### config.mk
export PLATFORM = asap7
export DESIGN_NAME = mem_port_arbiter
export DESIGN_NICKNAME = d
export VERILOG_FILES = /design/src/rtl/mem_arb_pkg.sv /design/src/rtl/rr_arbiter.sv /design/src/rtl/mem_port_arbiter.sv
export SDC_FILE = /design/constraint.sdc
export NUM_CORES = 1
export LEC_CHECK = 0
export ABC_AREA = 1
export BUFFER_PORTS_ARGS = -buffer_cell BUFx2_ASAP7_75t_R
export CORE_ASPECT_RATIO = 1.1
export CORE_MARGIN = 2
export CORE_UTILIZATION = 45
export CORNER = TC
export CTS_CLUSTER_DIAMETER = 15
export DETAILED_ROUTE_END_ITERATION = 12
export GPL_ROUTABILITY_DRIVEN = 0
export PLACE_DENSITY = 0.91
export SYNTH_ARGS = -nofsm -noshare
export SYNTH_HDL_FRONTEND = slang
export SYNTH_HIERARCHICAL = 1
export SYNTH_MINIMUM_KEEP_SIZE = 0
export SYNTH_SLANG_ARGS = --single-unit
### constraint.sdc
# times in ps, capacitances in fF
create_clock -name riscv_cpu_clk -period 630 [get_ports riscv_cpu_clk]
set_input_delay 126 -clock riscv_cpu_clk [delete_from_list [all_inputs] [get_ports riscv_cpu_clk]]
set_output_delay 126 -clock riscv_cpu_clk [all_outputs]
set_load 0.5 [all_outputs]
### src/rtl/mem_arb_pkg.sv
// Shared definitions for the memory-port arbiter: arbitration mode codes and
// the port-index width helper.
package mem_arb_pkg;

   localparam int ARB_FIXED = 32'sd0;
   localparam int ARB_RR    = 32'sd1;

   // Bits needed to index n ports (never less than one).
   function automatic int clog2(input int n);
      int w;
      w = 32'sd1;
      while ((32'sd1 << w) < n) begin
         w = w + 32'sd1;
      end
      return w;
   endfunction

endpackage

### src/rtl/rr_arbiter.sv
// Combinational one-hot arbiter. It searches from ptr upward with wrap in
// round-robin mode, and from index 0 in fixed-priority mode.
module rr_arbiter
   import mem_arb_pkg::*;
#(
   parameter int NUM_PORTS = 2,
   parameter int MODE      = ARB_RR,
   parameter int PW        = clog2(NUM_PORTS)
) (
   input  logic [NUM_PORTS-1:0] req,
   input  logic [PW-1:0]        ptr,
   output logic [NUM_PORTS-1:0] grant,
   output logic [PW-1:0]        grant_idx,
   output logic                 grant_any
);

   logic [PW-1:0] eff_ptr_s;
   logic [PW-1:0] sel_s;
   int            idx_s;

   // First requester found from the effective start point wins.
   always_comb begin
      grant     = '0;
      grant_idx = '0;
      grant_any = 1'b0;
      sel_s     = '0;
      idx_s     = 32'sd0;
      eff_ptr_s = (MODE == ARB_RR) ? ptr : '0;
      for (int k = 0; k < NUM_PORTS; k++) begin
         idx_s = int'(eff_ptr_s) + k;
         if (idx_s >= NUM_PORTS) begin
            idx_s = idx_s - NUM_PORTS;
         end else begin
            idx_s = idx_s;
         end
         sel_s = PW'(idx_s);
         if (!grant_any && req[sel_s]) begin
            grant[sel_s] = 1'b1;
            grant_idx    = sel_s;
            grant_any    = 1'b1;
         end else begin
            grant_any = grant_any;
         end
      end
   end

endmodule

### src/rtl/mem_port_arbiter.sv
// N-port arbiter in front of the shared ideal_mem data port, with lock,
// read-return tag routing over the memory latency and saturating stall counters.
module mem_port_arbiter
   import mem_arb_pkg::*;
#(
   parameter int NUM_PORTS  = 2,
   parameter int ADDR_WIDTH = 9,
   parameter int DATA_WIDTH = 32,
   parameter int RD_LATENCY = 1,
   parameter int RR_MODE    = 1,
   parameter int CNT_WIDTH  = 16
) (
   input  logic                             riscv_cpu_clk,
   input  logic                             riscv_cpu_resetn,
   input  logic [NUM_PORTS-1:0]             req_valid,
   output logic [NUM_PORTS-1:0]             req_ready,
   input  logic [NUM_PORTS-1:0]             req_wr,
   input  logic [NUM_PORTS*ADDR_WIDTH-1:0]  req_addr,
   input  logic [NUM_PORTS*DATA_WIDTH-1:0]  req_wdata,
   input  logic [NUM_PORTS*DATA_WIDTH/8-1:0] req_wstrb,
   input  logic                             lock_en,
   input  logic [2:0]                       lock_id,
   output logic [NUM_PORTS-1:0]             rsp_valid,
   output logic [DATA_WIDTH-1:0]            rsp_rdata,
   output logic [ADDR_WIDTH-1:0]            mem_addr,
   output logic                             mem_wren,
   output logic [DATA_WIDTH/8-1:0]          mem_wstrb,
   output logic [DATA_WIDTH-1:0]            mem_wdata,
   output logic                             mem_rden,
   input  logic [DATA_WIDTH-1:0]            mem_rdata,
   output logic [NUM_PORTS*CNT_WIDTH-1:0]   stall_cnt
);

   localparam int PW = clog2(NUM_PORTS);
   localparam int SW = DATA_WIDTH / 8;

   logic [1:0]                           rst_sync_q, rst_sync_d;
   logic                                 rst_n_int_s;
   logic [NUM_PORTS-1:0]                 elig_s, grant_s, rd_accept_s;
   logic [PW-1:0]                        grant_idx_s;
   logic                                 grant_any_s;
   logic [PW-1:0]                        rr_ptr_q, rr_ptr_d;
   logic [RD_LATENCY-1:0][NUM_PORTS-1:0] tag_q, tag_d;
   logic [NUM_PORTS-1:0][CNT_WIDTH-1:0]  stall_q, stall_d;

   // Reset asserts asynchronously but leaves the block only on a clock edge.
   always_comb begin
      rst_sync_d = {rst_sync_q[0], 1'b1};
   end

   always_ff @(posedge riscv_cpu_clk or negedge riscv_cpu_resetn) begin
      if (!riscv_cpu_resetn) begin
         rst_sync_q <= 2'b00;
      end else begin
         rst_sync_q <= rst_sync_d;
      end
   end

   assign rst_n_int_s = rst_sync_q[1];

   // Grants are masked while in reset so the memory port goes quiet immediately.
   always_comb begin
      elig_s = '0;
      for (int i = 0; i < NUM_PORTS; i++) begin
         if (req_valid[i] && rst_n_int_s && (!lock_en || (lock_id == 3'(i)))) begin
            elig_s[i] = 1'b1;
         end else begin
            elig_s[i] = 1'b0;
         end
      end
   end

   rr_arbiter #(
      .NUM_PORTS (NUM_PORTS),
      .MODE      (RR_MODE),
      .PW        (PW)
   ) u_arb (
      .req       (elig_s),
      .ptr       (rr_ptr_q),
      .grant     (grant_s),
      .grant_idx (grant_idx_s),
      .grant_any (grant_any_s)
   );

   assign req_ready = grant_s;

   always_comb begin
      mem_addr    = '0;
      mem_wdata   = '0;
      mem_wstrb   = '0;
      mem_wren    = 1'b0;
      mem_rden    = 1'b0;
      rd_accept_s = '0;
      for (int i = 0; i < NUM_PORTS; i++) begin
         if (grant_s[i]) begin
            mem_addr       = req_addr[i*ADDR_WIDTH +: ADDR_WIDTH];
            mem_wdata      = req_wdata[i*DATA_WIDTH +: DATA_WIDTH];
            mem_wstrb      = req_wstrb[i*SW +: SW];
            mem_wren       = req_wr[i];
            mem_rden       = !req_wr[i];
            rd_accept_s[i] = !req_wr[i];
         end else begin
            rd_accept_s[i] = 1'b0;
         end
      end
   end

   // Pointer moves past the winner only when a transfer actually happens.
   always_comb begin
      rr_ptr_d = rr_ptr_q;
      if ((RR_MODE == ARB_RR) && grant_any_s) begin
         if (grant_idx_s == PW'(NUM_PORTS - 1)) begin
            rr_ptr_d = '0;
         end else begin
            rr_ptr_d = grant_idx_s + PW'(1);
         end
      end else begin
         rr_ptr_d = rr_ptr_q;
      end
   end

   always_comb begin
      tag_d    = '0;
      tag_d[0] = rd_accept_s;
      for (int s = 1; s < RD_LATENCY; s++) begin
         tag_d[s] = tag_q[s-1];
      end
   end

   assign rsp_valid = tag_q[RD_LATENCY-1];

   // The shared return bus only carries memory data when some port owns it.
   always_comb begin
      if (|tag_q[RD_LATENCY-1]) begin
         rsp_rdata = mem_rdata;
      end else begin
         rsp_rdata = '0;
      end
   end

   always_comb begin
      stall_d = stall_q;
      for (int i = 0; i < NUM_PORTS; i++) begin
         if (req_valid[i] && !grant_s[i] && (stall_q[i] != {CNT_WIDTH{1'b1}})) begin
            stall_d[i] = stall_q[i] + CNT_WIDTH'(1);
         end else begin
            stall_d[i] = stall_q[i];
         end
      end
   end

   assign stall_cnt = stall_q;

   // Pointer, return tags and counters all clear on reset, dropping in-flight reads.
   always_ff @(posedge riscv_cpu_clk or negedge rst_n_int_s) begin
      if (!rst_n_int_s) begin
         rr_ptr_q <= '0;
         tag_q    <= '0;
         stall_q  <= '0;
      end else begin
         rr_ptr_q <= rr_ptr_d;
         tag_q    <= tag_d;
         stall_q  <= stall_d;
      end
   end

endmodule

## After elaboration in Yosys (flattened, before gate mapping)

Cells that the tools add are included.

| operators by class | value |
|---|---|
| $add $sub $neg | 6 |
| $lt $le $gt $ge | 6 |
| equality and inequality tests | 3 |
| mux-type cells | 31 |
| bitwise operators | 1 |
| reduce and logical (&&, ||, !) cells | 21 |

Operators with widths:

| cell | count |
|---|---|
| $mux 32 | 3 |
| $add 16x1->16 const B | 2 |
| $ne 16x16->1 const B | 2 |
| $mux 1 | 20 |
| $mux 9 | 2 |
| $logic_and 1x1->1 | 11 |
| $mux 4 | 2 |
| $logic_not 1->1 | 6 |
| $lt 1x2->1 const B | 2 |
| $mux 2 | 2 |
| $eq 3x1->1 const B | 1 |
| $logic_not 3->1 | 1 |
| $add 1x1->2 const B | 1 |
| $demux 1 s1 | 2 |
| $ge 1x1->1 const B | 2 |
| $ge 1x2->1 const B | 1 |
| $ge 2x2->1 const B | 1 |
| $logic_or 1x1->1 | 2 |
| $or 2x2->2 | 1 |
| $reduce_or 2->1 | 1 |
| $sub 1x1->1 const B | 2 |
| $add 1x1->1 const B | 1 |

| word-level totals | value |
|---|---|
| register bits after elaboration | 37 |
| input bits | 132 |

## Logic depth before layout (Yosys ltp)

Gate-level depths: netlist of the first run.

| logic depth | value |
|---|---|
| word-level depth | 13 |
| gate-level depth with buffers | 12 |

## By module

The synthesis of the first run kept the hierarchy.

Modules (own cells, without submodules):

| module | times used | cells an instance | area an instance (um^2) | sequential area each (um^2) |
|---|---|---|---|---|
| mem_port_arbiter | 1 | 364 | 46.379 | 14.026 |
| rr_arbiter | 1 | 7 | 0.627 | 0.000 |

## Worst setup path after synthesis of the first run

Ideal clock, no wire load.

| timing | value |
|---|---|
| path type | register -> output |
| from | register rst_sync_q[1] |
| to | output port mem_addr[0] |
| arrival time | 371.8 ps |
| required time | 504.0 ps |
| path slack | 132.2 ps |
| stages on the path, launching flop included | 9 |
| buffers on the path | 2 |
| path through | DFFASRHQNx1 -> INVx1 -> AND3x1 -> INVx2 -> AOI21x1 -> BUFx2 -> NOR2x1 -> BUFx2 -> AO22x1 |

| between the ends | value |
|---|---|
| elaborated cells on any way between the ends | 18 |

RTL lines:

| element | RTL line | text |
|---|---|---|
| start, declared | mem_port_arbiter.sv:37 | `logic [1:0] rst_sync_q, rst_sync_d;` |
| start signal, assigned | mem_port_arbiter.sv:55 | `rst_sync_q <= rst_sync_d;` |
| $logic_and 1x1->1 * (2 in series) | mem_port_arbiter.sv:65 | `if (req_valid[i] && rst_n_int_s && (!lock_en \|\| (lock_id == 3'(i)))) begin` |
| $mux 1 * | mem_port_arbiter.sv:65 |  |
| net elig_s[1] | mem_port_arbiter.sv:39 | `logic [NUM_PORTS-1:0] elig_s, grant_s, rd_accept_s;` |
| $mux 1 (implied by the code) (2 in series) | rr_arbiter.sv:37 | `if (!grant_any && req[sel_s]) begin` |
| $mux 1 | rr_arbiter.sv:37 |  |
| $logic_not 1->1 | rr_arbiter.sv:37 |  |
| $logic_and 1x1->1 | rr_arbiter.sv:37 |  |
| $mux 2 * | rr_arbiter.sv:37 |  |
| net req_ready[1] | mem_port_arbiter.sv:16 | `output logic [NUM_PORTS-1:0] req_ready,` |
| $mux 9 * | mem_port_arbiter.sv:95 | `if (grant_s[i]) begin` |
| end, declared | mem_port_arbiter.sv:25 | `output logic [ADDR_WIDTH-1:0] mem_addr,` |

The timed path passes the listed nets; every way through them passes the cells marked *. The select of a mux whose other input is x is not followed.

## Worst setup path after layout of the first run

| timing | value |
|---|---|
| from | input port lock_id[1] |
| to | output port mem_wdata[11] |

| between the ends | value |
|---|---|
| word-level cells in the longest chain between the ends | 12 |
| elaborated cells on any way between the ends | 20 |

RTL lines:

| element | RTL line | text |
|---|---|---|
| start, declared | mem_port_arbiter.sv:22 | `input logic [2:0] lock_id,` |
| $logic_not 3->1 * | mem_port_arbiter.sv:65 |  |
| $logic_or 1x1->1 * | mem_port_arbiter.sv:65 |  |
| $logic_and 1x1->1 * | mem_port_arbiter.sv:65 |  |
| $mux 1 * | mem_port_arbiter.sv:65 |  |
| net elig_s[0] | mem_port_arbiter.sv:39 |  |
| $mux 1 (implied by the code) (2 in series) | rr_arbiter.sv:37 |  |
| $mux 1 | rr_arbiter.sv:37 |  |
| $logic_not 1->1 | rr_arbiter.sv:37 |  |
| $logic_and 1x1->1 | rr_arbiter.sv:37 |  |
| $mux 2 * | rr_arbiter.sv:37 |  |
| $mux 32 | mem_port_arbiter.sv:95 |  |
| $mux 32 * | mem_port_arbiter.sv:95 |  |
| end, declared | mem_port_arbiter.sv:28 | `output logic [DATA_WIDTH-1:0] mem_wdata,` |

Marks and branches as above.

==> impl_metrics.env, run 1 <==
export IMPL_status="completed"
export IMPL_avgSynthCellArea_um2=0.1267
export IMPL_hold_path_class="flop to flop"
export IMPL_via_per_inst=6.409
export IMPL_drv_cap=0
export IMPL_powerDensity_nw_per_um2=3885
export IMPL_yosysTopAreaCellShare=0.2984
export IMPL_core_area_um2=101.8
export IMPL_ys_flop_type="DFFASRHQNx1"
export IMPL_crit_arrival_ps=388
export IMPL_cts_resized=0
export IMPL_cp_slowest_cell="BUFx3"
export IMPL_synthTopCellsByArea="DFFASRHQNx1 (30%), AO22x1 (13%), NOR2x1 (9.7%), OA21x2 (7.6%), NAND2x1 (6.7%)"
export IMPL_critPathRequiredTime_ps=504
export IMPL_finalSetupTns_ps=0
export IMPL_yosysMostFrequentCell="NOR2x1"
export IMPL_holdWs_ps=45.22
export IMPL_slowest_delay_ps=44
export IMPL_drive_gt1_frac=0.5170
export IMPL_layout_cells_non_filler=726
export IMPL_crit_fanout=46
export IMPL_numCtsBuffers=5
export IMPL_switchingPower_mw=0.1116
export IMPL_maxSlewViolCount=0
export IMPL_wl_um=1714
export IMPL_finalClockSkew_ps=6.689
export IMPL_ant_nets=0
export IMPL_seq_power_share=0.377
export IMPL_slew_headroom=0.3400
export IMPL_crit_chain="BUFx2 > NOR2x1 > AO21x1 > AND3x1 > INVx3 > AOI21x1 > INVx1 > NOR2x1 > BUFx3 > AO22x1 > BUFx2"
export IMPL_fill_cells=535
export IMPL_grt_max_degree=51
export IMPL_vias=4653
export IMPL_synth_area_um2=47.01
export IMPL_fmax_ghz=1.947
export IMPL_ys_ff_latch=37
export IMPL_yosysSeqAreaShare=0.2984
export IMPL_cts_root_buf="BUFx2"
export IMPL_p_leak_nw=55.94
export IMPL_antennaDiodeCount=0
export IMPL_clk_latency_ps=55
export IMPL_grt_overflow=0
export IMPL_final_min_clock_period_ps=513.6
export IMPL_fp_dieH_um=14.72
export IMPL_path_class="primary input to output port"
export IMPL_pre_cts_ws_ps=122.6
export IMPL_synthTopCellsByCount="NOR2x1 (52), INVx1 (50), AO22x1 (46), DFFASRHQNx1 (37), NAND2x1 (36)"
export IMPL_die_x_um=13.74
export IMPL_clock_power_share=0.137
export IMPL_cts_setup_buffers=0
export IMPL_area_growth_pct=45.50
export IMPL_final_period_utilization=0.8152
export IMPL_initial_core_util=0.4618
export IMPL_combPwrFrac=0.485
export IMPL_grt_use_total=0.09685
export IMPL_dr_pass1_iters=4
export IMPL_grt_pass1_wl_um=2517
export IMPL_reg2reg_slack_ps=204
export IMPL_place_hpwl_um=1509
export IMPL_cts_tree="done"
export IMPL_layout_setup_ws_ps=116.4
export IMPL_yosysWarnings=33
export IMPL_tightest_slew_ps=211.2
export IMPL_num_io_pins=247
export IMPL_dieArea_um2=202.3
export IMPL_drt_iter0_drc=70
export IMPL_clockBufferDepth=2
export IMPL_drc=0
export IMPL_clock_sinks=37
export IMPL_num_rows=39
export IMPL_first_global_vias=4269
export IMPL_yosysUniqueCellTypes=25
export IMPL_setup_viol=0
export IMPL_h_tree_depth=2
export IMPL_cp_start_kind="primary input"
export IMPL_finalPower_mw=0.2657
export IMPL_p_int_mw=0.1541
export IMPL_crit_path_end_kind="output port"
export IMPL_syn_inst=371
export IMPL_ir_drop_uv=1576
export IMPL_sw_frac_of_total=0.4199
export IMPL_synthArstFlopShare=1.000
export IMPL_dp_cells=718
export IMPL_rsz0062_at_grt="no"
export IMPL_layout_nets=779
export IMPL_hold_buffers=0
export IMPL_wl_per_cell_um=2.361
export IMPL_port_buffers=246
export IMPL_clk_pin_slew_ps=37
export IMPL_synth_top_area_cell="DFFASRHQNx1"
export IMPL_timing_final_hold_violations=0
layout make-up:
class | instances | area (µm²) | share of cell area
clock inverters | 2 | 0.1750 | 0.002558
repair buffers | 249 | 18.20 | 0.2660
tie cells | 38 | 1.662 | 0.02430
well taps | 78 | 2.274 | 0.03326
inverters | 55 | 2.522 | 0.03688
clock buffers | 6 | 0.4374 | 0.006395
multi-input cells | 261 | 29.10 | 0.4255
flip-flops and latches | 37 | 14.03 | 0.2051
power by group through the flow:
stage | registers, mW | logic, mW | clock network [mW]
finish | 0.100 | 0.129 | 0.0365
floorplan | 0.0992 | 0.0841 | 0
global route | 0.102 | 0.136 | 0.0384
detailed placement | 0.102 | 0.130 | 0
CTS | 0.100 | 0.131 | 0.0368
global placement | 0.101 | 0.128 | 0
cells by family (layout without fill, tap and decap cells):
group,count (synthesis),after routing,share of synthesized area
flip-flops,37,37,0.2984
other,1,38,0.0009305
XOR/XNOR,18,18,0.06141
AND/OR/NAND/NOR,128,128,0.2739
AO/OA/AOI/OAI,115,115,0.2838
buffers and inverters,72,312,0.08158
through the flow:
stage	util	instance area, µm²
floorplan	-	48.62
global placement	0.6660	67.78
detailed placement	0.6660	67.78
CTS	0.6720	68.39
global route	0.6720	68.39
finish	0.6720	68.39
placed cells by master, fill, tap and decap left out, drive strengths merged:
master and instances:
DFFASRHQN 37, AO21 8, OAI21 13, NOR3 5, NAND3 8, TIEHI 38
AO22 46, BUF 255, OR2 1, XOR2 18, AND4 2, AOI21 13
AND2 8, INV 57, NOR2 58, OA21 35, AND3 5, NAND2 41
critical path: cells and delay by family:
kind	cells	cell delay, ps
buf+inv	5	116
simple gates	3	61
compound gates	3	73
final timing paths:
path	startpoint	end	cells after the start
worst max-delay path	lock_id[1]	mem_wdata[11]	11
worst min-delay path	rst_sync_q[0]$_DFF_PN0_	rst_sync_q[1]$_DFF_PN0_	1
worst max register to register	rst_sync_q[1]$_DFF_PN0_	stall_cnt[24]$_DFFE_PN0P_	9
worst min register to register	rst_sync_q[0]$_DFF_PN0_	rst_sync_q[1]$_DFF_PN0_	1
max in group asynchronous	rst_sync_q[1]$_DFF_PN0_	rsp_valid[1]$_DFF_PN0_	2
min in group asynchronous	rst_sync_q[1]$_DFF_PN0_	stall_cnt[9]$_DFFE_PN0P_	1
state kept, by name, indices dropped and copies added, names as in the netlist:
| signal | flops |
|---|---|
| rr_ptr_q | 1 |
| stall_cnt | 32 |
| rst_sync_q | 2 |
| rsp_valid | 2 |
per-layer routing:
metal,track usage,wire (µm)
M2,0.1927,561
M3,0.1849,725
M4,0.05499,271
M5,0.04414,156
M6,0,0
M7,0,0
No activity file was read; power rests on OpenSTA's default activity.
==> inputs of run 2 (changes only) <==
ABC_AREA = 0   (was 1)
CORE_UTILIZATION = 42   (was 45)
PLACE_DENSITY = 0.89   (was 0.91)
clock period = 510 ps   (was 630 ps; I/O delays follow)
==> run 2 against run 1 <==
  * Core utilization is essentially flat
  * Flip-flop and latch count unchanged
  * Sequential share of layout area is 2.0 points higher
  * Synthesized area fell by 13%
  * Final area decreased by 8.9%
  * Via count down 10%
  * Combinational power is 46% higher
  * Critical endpoint is now mem_wren
  * Largest power group unchanged
==> impl_metrics.env, run 2 <==
export IMPL_status="completed"
export IMPL_crit_path_end_kind="output port"
export IMPL_cts_tree="done"
export IMPL_powerDensity_nw_per_um2=6323
export IMPL_drt_iter0_drc=92
export IMPL_timing_final_hold_violations=0
export IMPL_place_hpwl_um=1497
export IMPL_via_per_inst=6.364
export IMPL_ys_flop_type="DFFASRHQNx1"
export IMPL_num_io_pins=247
export IMPL_ant_nets=0
export IMPL_vias=4181
export IMPL_reg2reg_slack_ps=159
export IMPL_first_global_vias=4042
export IMPL_synth_top_area_cell="DFFASRHQNx1"
export IMPL_h_tree_depth=2
export IMPL_layout_cells_non_filler=657
export IMPL_syn_inst=303
export IMPL_yosysMostFrequentCell="AO22x1"
export IMPL_ir_drop_uv=2076
export IMPL_final_cell_mix="BUFx2 (251), AO22x1 (45), INVx1 (43), AND2x2 (38), TIEHIx1 (38)"
export IMPL_antennaDiodeCount=0
export IMPL_wl_um=1678
export IMPL_maxSlewViolCount=0
export IMPL_synthTopCellsByCount="AO22x1 (45), INVx1 (43), AND2x2 (38), DFFASRHQNx1 (37), OR4x1 (18)"
export IMPL_num_rows=37
export IMPL_slew_headroom=0.4132
export IMPL_wl_per_cell_um=2.554
export IMPL_clockBufferDepth=2
export IMPL_drv_cap=0
export IMPL_p_leak_nw=49.05
export IMPL_drive_gt1_frac=0.5798
export IMPL_final_period_utilization=0.9495
export IMPL_wl_m3_um=661
export IMPL_clock_sinks=37
export IMPL_grt_overflow=0
export IMPL_clk_latency_ps=54
export IMPL_layout_commonest_cell="BUFx2"
export IMPL_drc=0
export IMPL_dieArea_um2=191.7
export IMPL_crit_fanout=45
export IMPL_path_class="primary input to output port"
export IMPL_layout_nets=714
export IMPL_yosysTopAreaCellShare=0.3448
export IMPL_die_x_um=13.38
export IMPL_yosysWarnings=33
export IMPL_avgSynthCellArea_um2=0.1343
export IMPL_dr_pass1_iters=5
export IMPL_critPathRequiredTime_ps=408
export IMPL_cp_start_kind="primary input"
export IMPL_synthArstFlopShare=1.000
export IMPL_ys_ff_latch=37
export IMPL_clk_pin_slew_ps=37
export IMPL_core_area_um2=92.79
export IMPL_numCtsBuffers=5
export IMPL_yosysUniqueCellTypes=29
export IMPL_area_growth_pct=53.19
export IMPL_finalClockSkew_ps=5.459
export IMPL_layout_setup_ws_ps=25.77
export IMPL_wl_m2_um=473
export IMPL_cts_resized=0
export IMPL_crit_arrival_ps=382
export IMPL_final_min_clock_period_ps=484.2
export IMPL_fmax_ghz=2.065
export IMPL_dp_cells=649
export IMPL_finalSetupTns_ps=0
export IMPL_pre_cts_ws_ps=34.78
export IMPL_fp_dieH_um=14.32
export IMPL_grt_use_total=0.1007
export IMPL_yosysSeqAreaShare=0.3448
export IMPL_tightest_slew_ps=187.8
export IMPL_initial_core_util=0.4384
export IMPL_rsz0062_at_grt="no"
export IMPL_wl_m4_um=330
export IMPL_grt_max_degree=52
export IMPL_grt_pass1_wl_um=2409
export IMPL_cts_setup_buffers=0
export IMPL_hold_path_class="primary input to asynchronous set/reset pin"
export IMPL_port_buffers=246
export IMPL_cts_root_buf="BUFx2"
export IMPL_setup_viol=0
export IMPL_largest_reg_flops=32
export IMPL_synth_area_um2=40.68
export IMPL_synthTopCellsByArea="DFFASRHQNx1 (34%), AO22x1 (15%), AND2x2 (8.2%), XNOR2x2 (6.7%), INVx1 (4.6%)"
export IMPL_hold_buffers=0
[run 2: cell count changes in the layout (fill, tap and decap cells not counted), moves of 12 or more]
cell,change
NOR2x1,-42
AND2x2,+31
NAND2x1,-31
OA21x2,-25
OR4x1,+18
XOR2x2,-18
XNOR2x2,+17
OR3x1,+12
[run 2: path summary, 6_finish.rpt]
| path | from | endpoint | cells past startpoint |
|---|---|---|---|
| max | lock_id[0] | mem_wren | 9 |
| min | riscv_cpu_resetn | rst_sync_q[1]$_DFF_PN0_ | 1 |
| max reg2reg | rst_sync_q[1]$_DFF_PN0_ | stall_cnt[30]$_DFFE_PN0P_ | 7 |
| min reg2reg | rst_sync_q[0]$_DFF_PN0_ | rst_sync_q[1]$_DFF_PN0_ | 1 |
| max in group asynchronous | rst_sync_q[1]$_DFF_PN0_ | stall_cnt[0]$_DFFE_PN0P_ | 2 |
| min in group riscv_cpu_clk | rst_sync_q[0]$_DFF_PN0_ | rst_sync_q[1]$_DFF_PN0_ | 1 |
[run 2: power breakdown]
group / switching, mW / internal, mW
Clock: 0.0299 / 0.0183
Sequential: 0.0388 / 0.119
Combinational: 0.0790 / 0.109
Total: 0.148 / 0.246
[run 2: through the flow]
step                      area [µm²]  hold slack (ps)    util  total power [mW]
after global placement         61.62            47.52  0.6640            0.3460
after CTS                      62.31            29.25  0.6716            0.3965
after global routing           62.31            25.11  0.6716            0.4117
after detailed placement       61.62            48.43  0.6640            0.3499
final                          62.31            29.37  0.6716            0.3940
after floorplan                42.30            46.63       -            0.2735
[run 2: critical path, cell delays in order]
cell and delay, ps:
BUFx2 17, OR3x1 31, AOI211x1 22, INVx2 14
OA21x2 27, INVx1 25, AND2x2 70, AO22x1 41
BUFx2 19
[run 2: logic make-up (layout without fill, tap and decap cells)]
| kind of cell | after synthesis | after routing | share of synthesized area |
|---|---|---|---|
| simple gates | 113 | 113 | 0.2656 |
| flops | 37 | 37 | 0.3448 |
| buf+inv | 57 | 300 | 0.07097 |
| compound gates | 73 | 73 | 0.2290 |
| xor+xnor | 22 | 22 | 0.08853 |
| other cells | 1 | 38 | 0.001075 |
[run 2: area by class of cell]
class	count	area [µm²]
Clock inverter	2	0.1604
Multi-Input combinational cell	208	23.72
Sequential cell	37	14.03
Inverter	44	1.939
Tap cell	74	2.158
Timing Repair Buffer	248	18.11
Fill cell	494	30.47
Clock buffer	6	0.5395
Tie cell	38	1.662
[run 2: layer usage]
layer	global-route usage	share of wire	up-vias
M1	-	-	1570
M2	0.1737	0.28	2045
M3	0.1741	0.39	419
M4	0.08909	0.20	145
M5	0.06690	0.13	2
M6	0.001589	0.0012	0
M7	0	0	-
==> inputs of run 3 (changes only) <==
BUFFER_PORTS_ARGS = -buffer_cell BUFx4_ASAP7_75t_R   (was -buffer_cell BUFx2_ASAP7_75t_R)
PLACE_DENSITY = 0.82   (was 0.89)
==> run 3 against run 2 <==
  * Clock skew decreased by 0.41 ps
  * Sequential share of layout area is 2.4 points lower
  * Critical path depth did not move
  * Critical path type unchanged
  * Routed wire length increased by 4.4%
  * Combinational power grew 18%
  * Critical endpoint unchanged
==> impl_metrics.env, run 3 (same netlist as run 2, synthesis figures left out) <==
export IMPL_initial_core_util=0.4384
export IMPL_num_io_pins=247
export IMPL_crit_path_start="lock_id[0]"
export IMPL_ant_nets=0
export IMPL_core_area_um2=92.79
export IMPL_hold_buffers=0
export IMPL_drc=0
export IMPL_fin_util=0.7514
export IMPL_setup_viol=0
export IMPL_drv_cap=0
export IMPL_clock_sinks=37
export IMPL_dieArea_um2=191.7
export IMPL_hold_path_class="primary input to asynchronous set/reset pin"
export IMPL_tightest_slew_ps=189.6
export IMPL_wl_per_cell_um=2.661
export IMPL_finalClockSkew_ps=5.045
export IMPL_maxSlewViolCount=0
export IMPL_cts_setup_buffers=0
export IMPL_die_x_um=13.38
export IMPL_crit_path_end_kind="output port"
export IMPL_area_growth_pct=71.40
export IMPL_layout_setup_ws_ps=37.47
export IMPL_cts_tree="done"
export IMPL_drive_gt1_frac=0.5805
export IMPL_final_period_utilization=0.9265
export IMPL_cts_root_buf="BUFx2"
export IMPL_drt_iter0_drc=162
export IMPL_clk_pin_slew_ps=34
export IMPL_crit_fanout=45
export IMPL_antennaDiodeCount=0
export IMPL_final_cell_mix="BUFx4 (246), AO22x1 (45), INVx1 (43), AND2x2 (38), TIEHIx1 (38)"
export IMPL_dr_pass1_iters=4
export IMPL_num_rows=37
export IMPL_grt_overflow=0
export IMPL_numCtsBuffers=5
export IMPL_vias=4263
export IMPL_powerDensity_nw_per_um2=6254
export IMPL_fp_dieH_um=14.32
export IMPL_rsz0062_at_grt="no"
export IMPL_finalPower_mw=0.4360
export IMPL_status="completed"
export IMPL_grt_max_degree=52
export IMPL_ir_drop_uv=2027
export IMPL_place_hpwl_um=1562
export IMPL_grt_pass1_wl_um=2482
export IMPL_pre_cts_ws_ps=42.73
export IMPL_final_area_um2=69.72
export IMPL_p_leak_nw=64.81
export IMPL_fmax_ghz=2.116
export IMPL_wl_um=1751
export IMPL_clockBufferDepth=2
export IMPL_via_per_inst=6.479
export IMPL_crit_arrival_ps=371
export IMPL_critPathRequiredTime_ps=408
export IMPL_largest_reg_flops=32
export IMPL_port_buffers=246
export IMPL_final_min_clock_period_ps=472.5
export IMPL_cp_start_kind="primary input"
export IMPL_first_global_vias=3931
export IMPL_clk_latency_ps=53
export IMPL_cts_resized=0
export IMPL_timing_final_hold_violations=0
export IMPL_path_class="primary input to output port"
export IMPL_place_area_um2=68.88
export IMPL_slew_headroom=0.4074
export IMPL_finalSetupTns_ps=0
export IMPL_h_tree_depth=2
export IMPL_layout_nets=715
export IMPL_rr_startpoint="rst_sync_q[1]$_DFF_PN0_"
export IMPL_grt_use_total=0.1060
export IMPL_layout_commonest_cell="BUFx4"
==> run 3: power by group <==
part	leakage, nW	switching [mW]	total (mW)	internal (mW)
clock network	1.02	0.0282	0.0565	0.0282
registers	6.62	0.0386	0.158	0.119
logic	57.2	0.0799	0.222	0.142
total	64.8	0.147	0.436	0.289
==> run 3: per-layer routing <==
metal | vias up | wire length [µm] | global-route usage
M6 | 4 | 4 | 0.003497
M5 | 8 | 235 | 0.07767
M2 | 2124 | 486 | 0.1754
M3 | 389 | 717 | 0.1905
M1 | 1570 | - | -
M4 | 168 | 307 | 0.08413
M7 | - | 0 | 0
==> run 3: cell type report <==
type,count,area (µm²)
well taps,74,2.158
clock buffers,8,0.8456
repair buffers,249,25.37
flip-flops and latches,37,14.03
tie cells,38,1.662
fillers,501,23.07
multi-input cells,208,23.72
inverters,44,1.939
==> run 3: final timing paths <==
path,endpoint,slack (ps),cells after the start
worst max-delay path,mem_wren,37,9
worst min-delay path,rst_sync_q[1]$_DFF_PN0_,36,1
worst max register to register,stall_cnt[30]$_DFFE_PN0P_,155,7
worst min register to register,rst_sync_q[1]$_DFF_PN0_,46,1
max in group asynchronous,stall_cnt[30]$_DFFE_PN0P_,379,2
min in group riscv_cpu_clk,rst_sync_q[1]$_DFF_PN0_,46,1
==> run 3: stage by stage <==
| step | hold WS [ps] | std cells |
|---|---|---|
| floorplan | 46.63 | 340 |
| global placement | 47.68 | 650 |
| detailed placement | 47.77 | 650 |
| CTS | 35.17 | 658 |
| global route | 31.66 | 658 |
| finish | 35.98 | 658 |
==> run 3: worst max-delay path: stages <==
cell,delay [ps]
BUFx4,23
OR3x1,32
AOI211x1,23
INVx2,14
OA21x2,27
INVx1,11
AND2x2,61
AO22x1,42
BUFx4,25
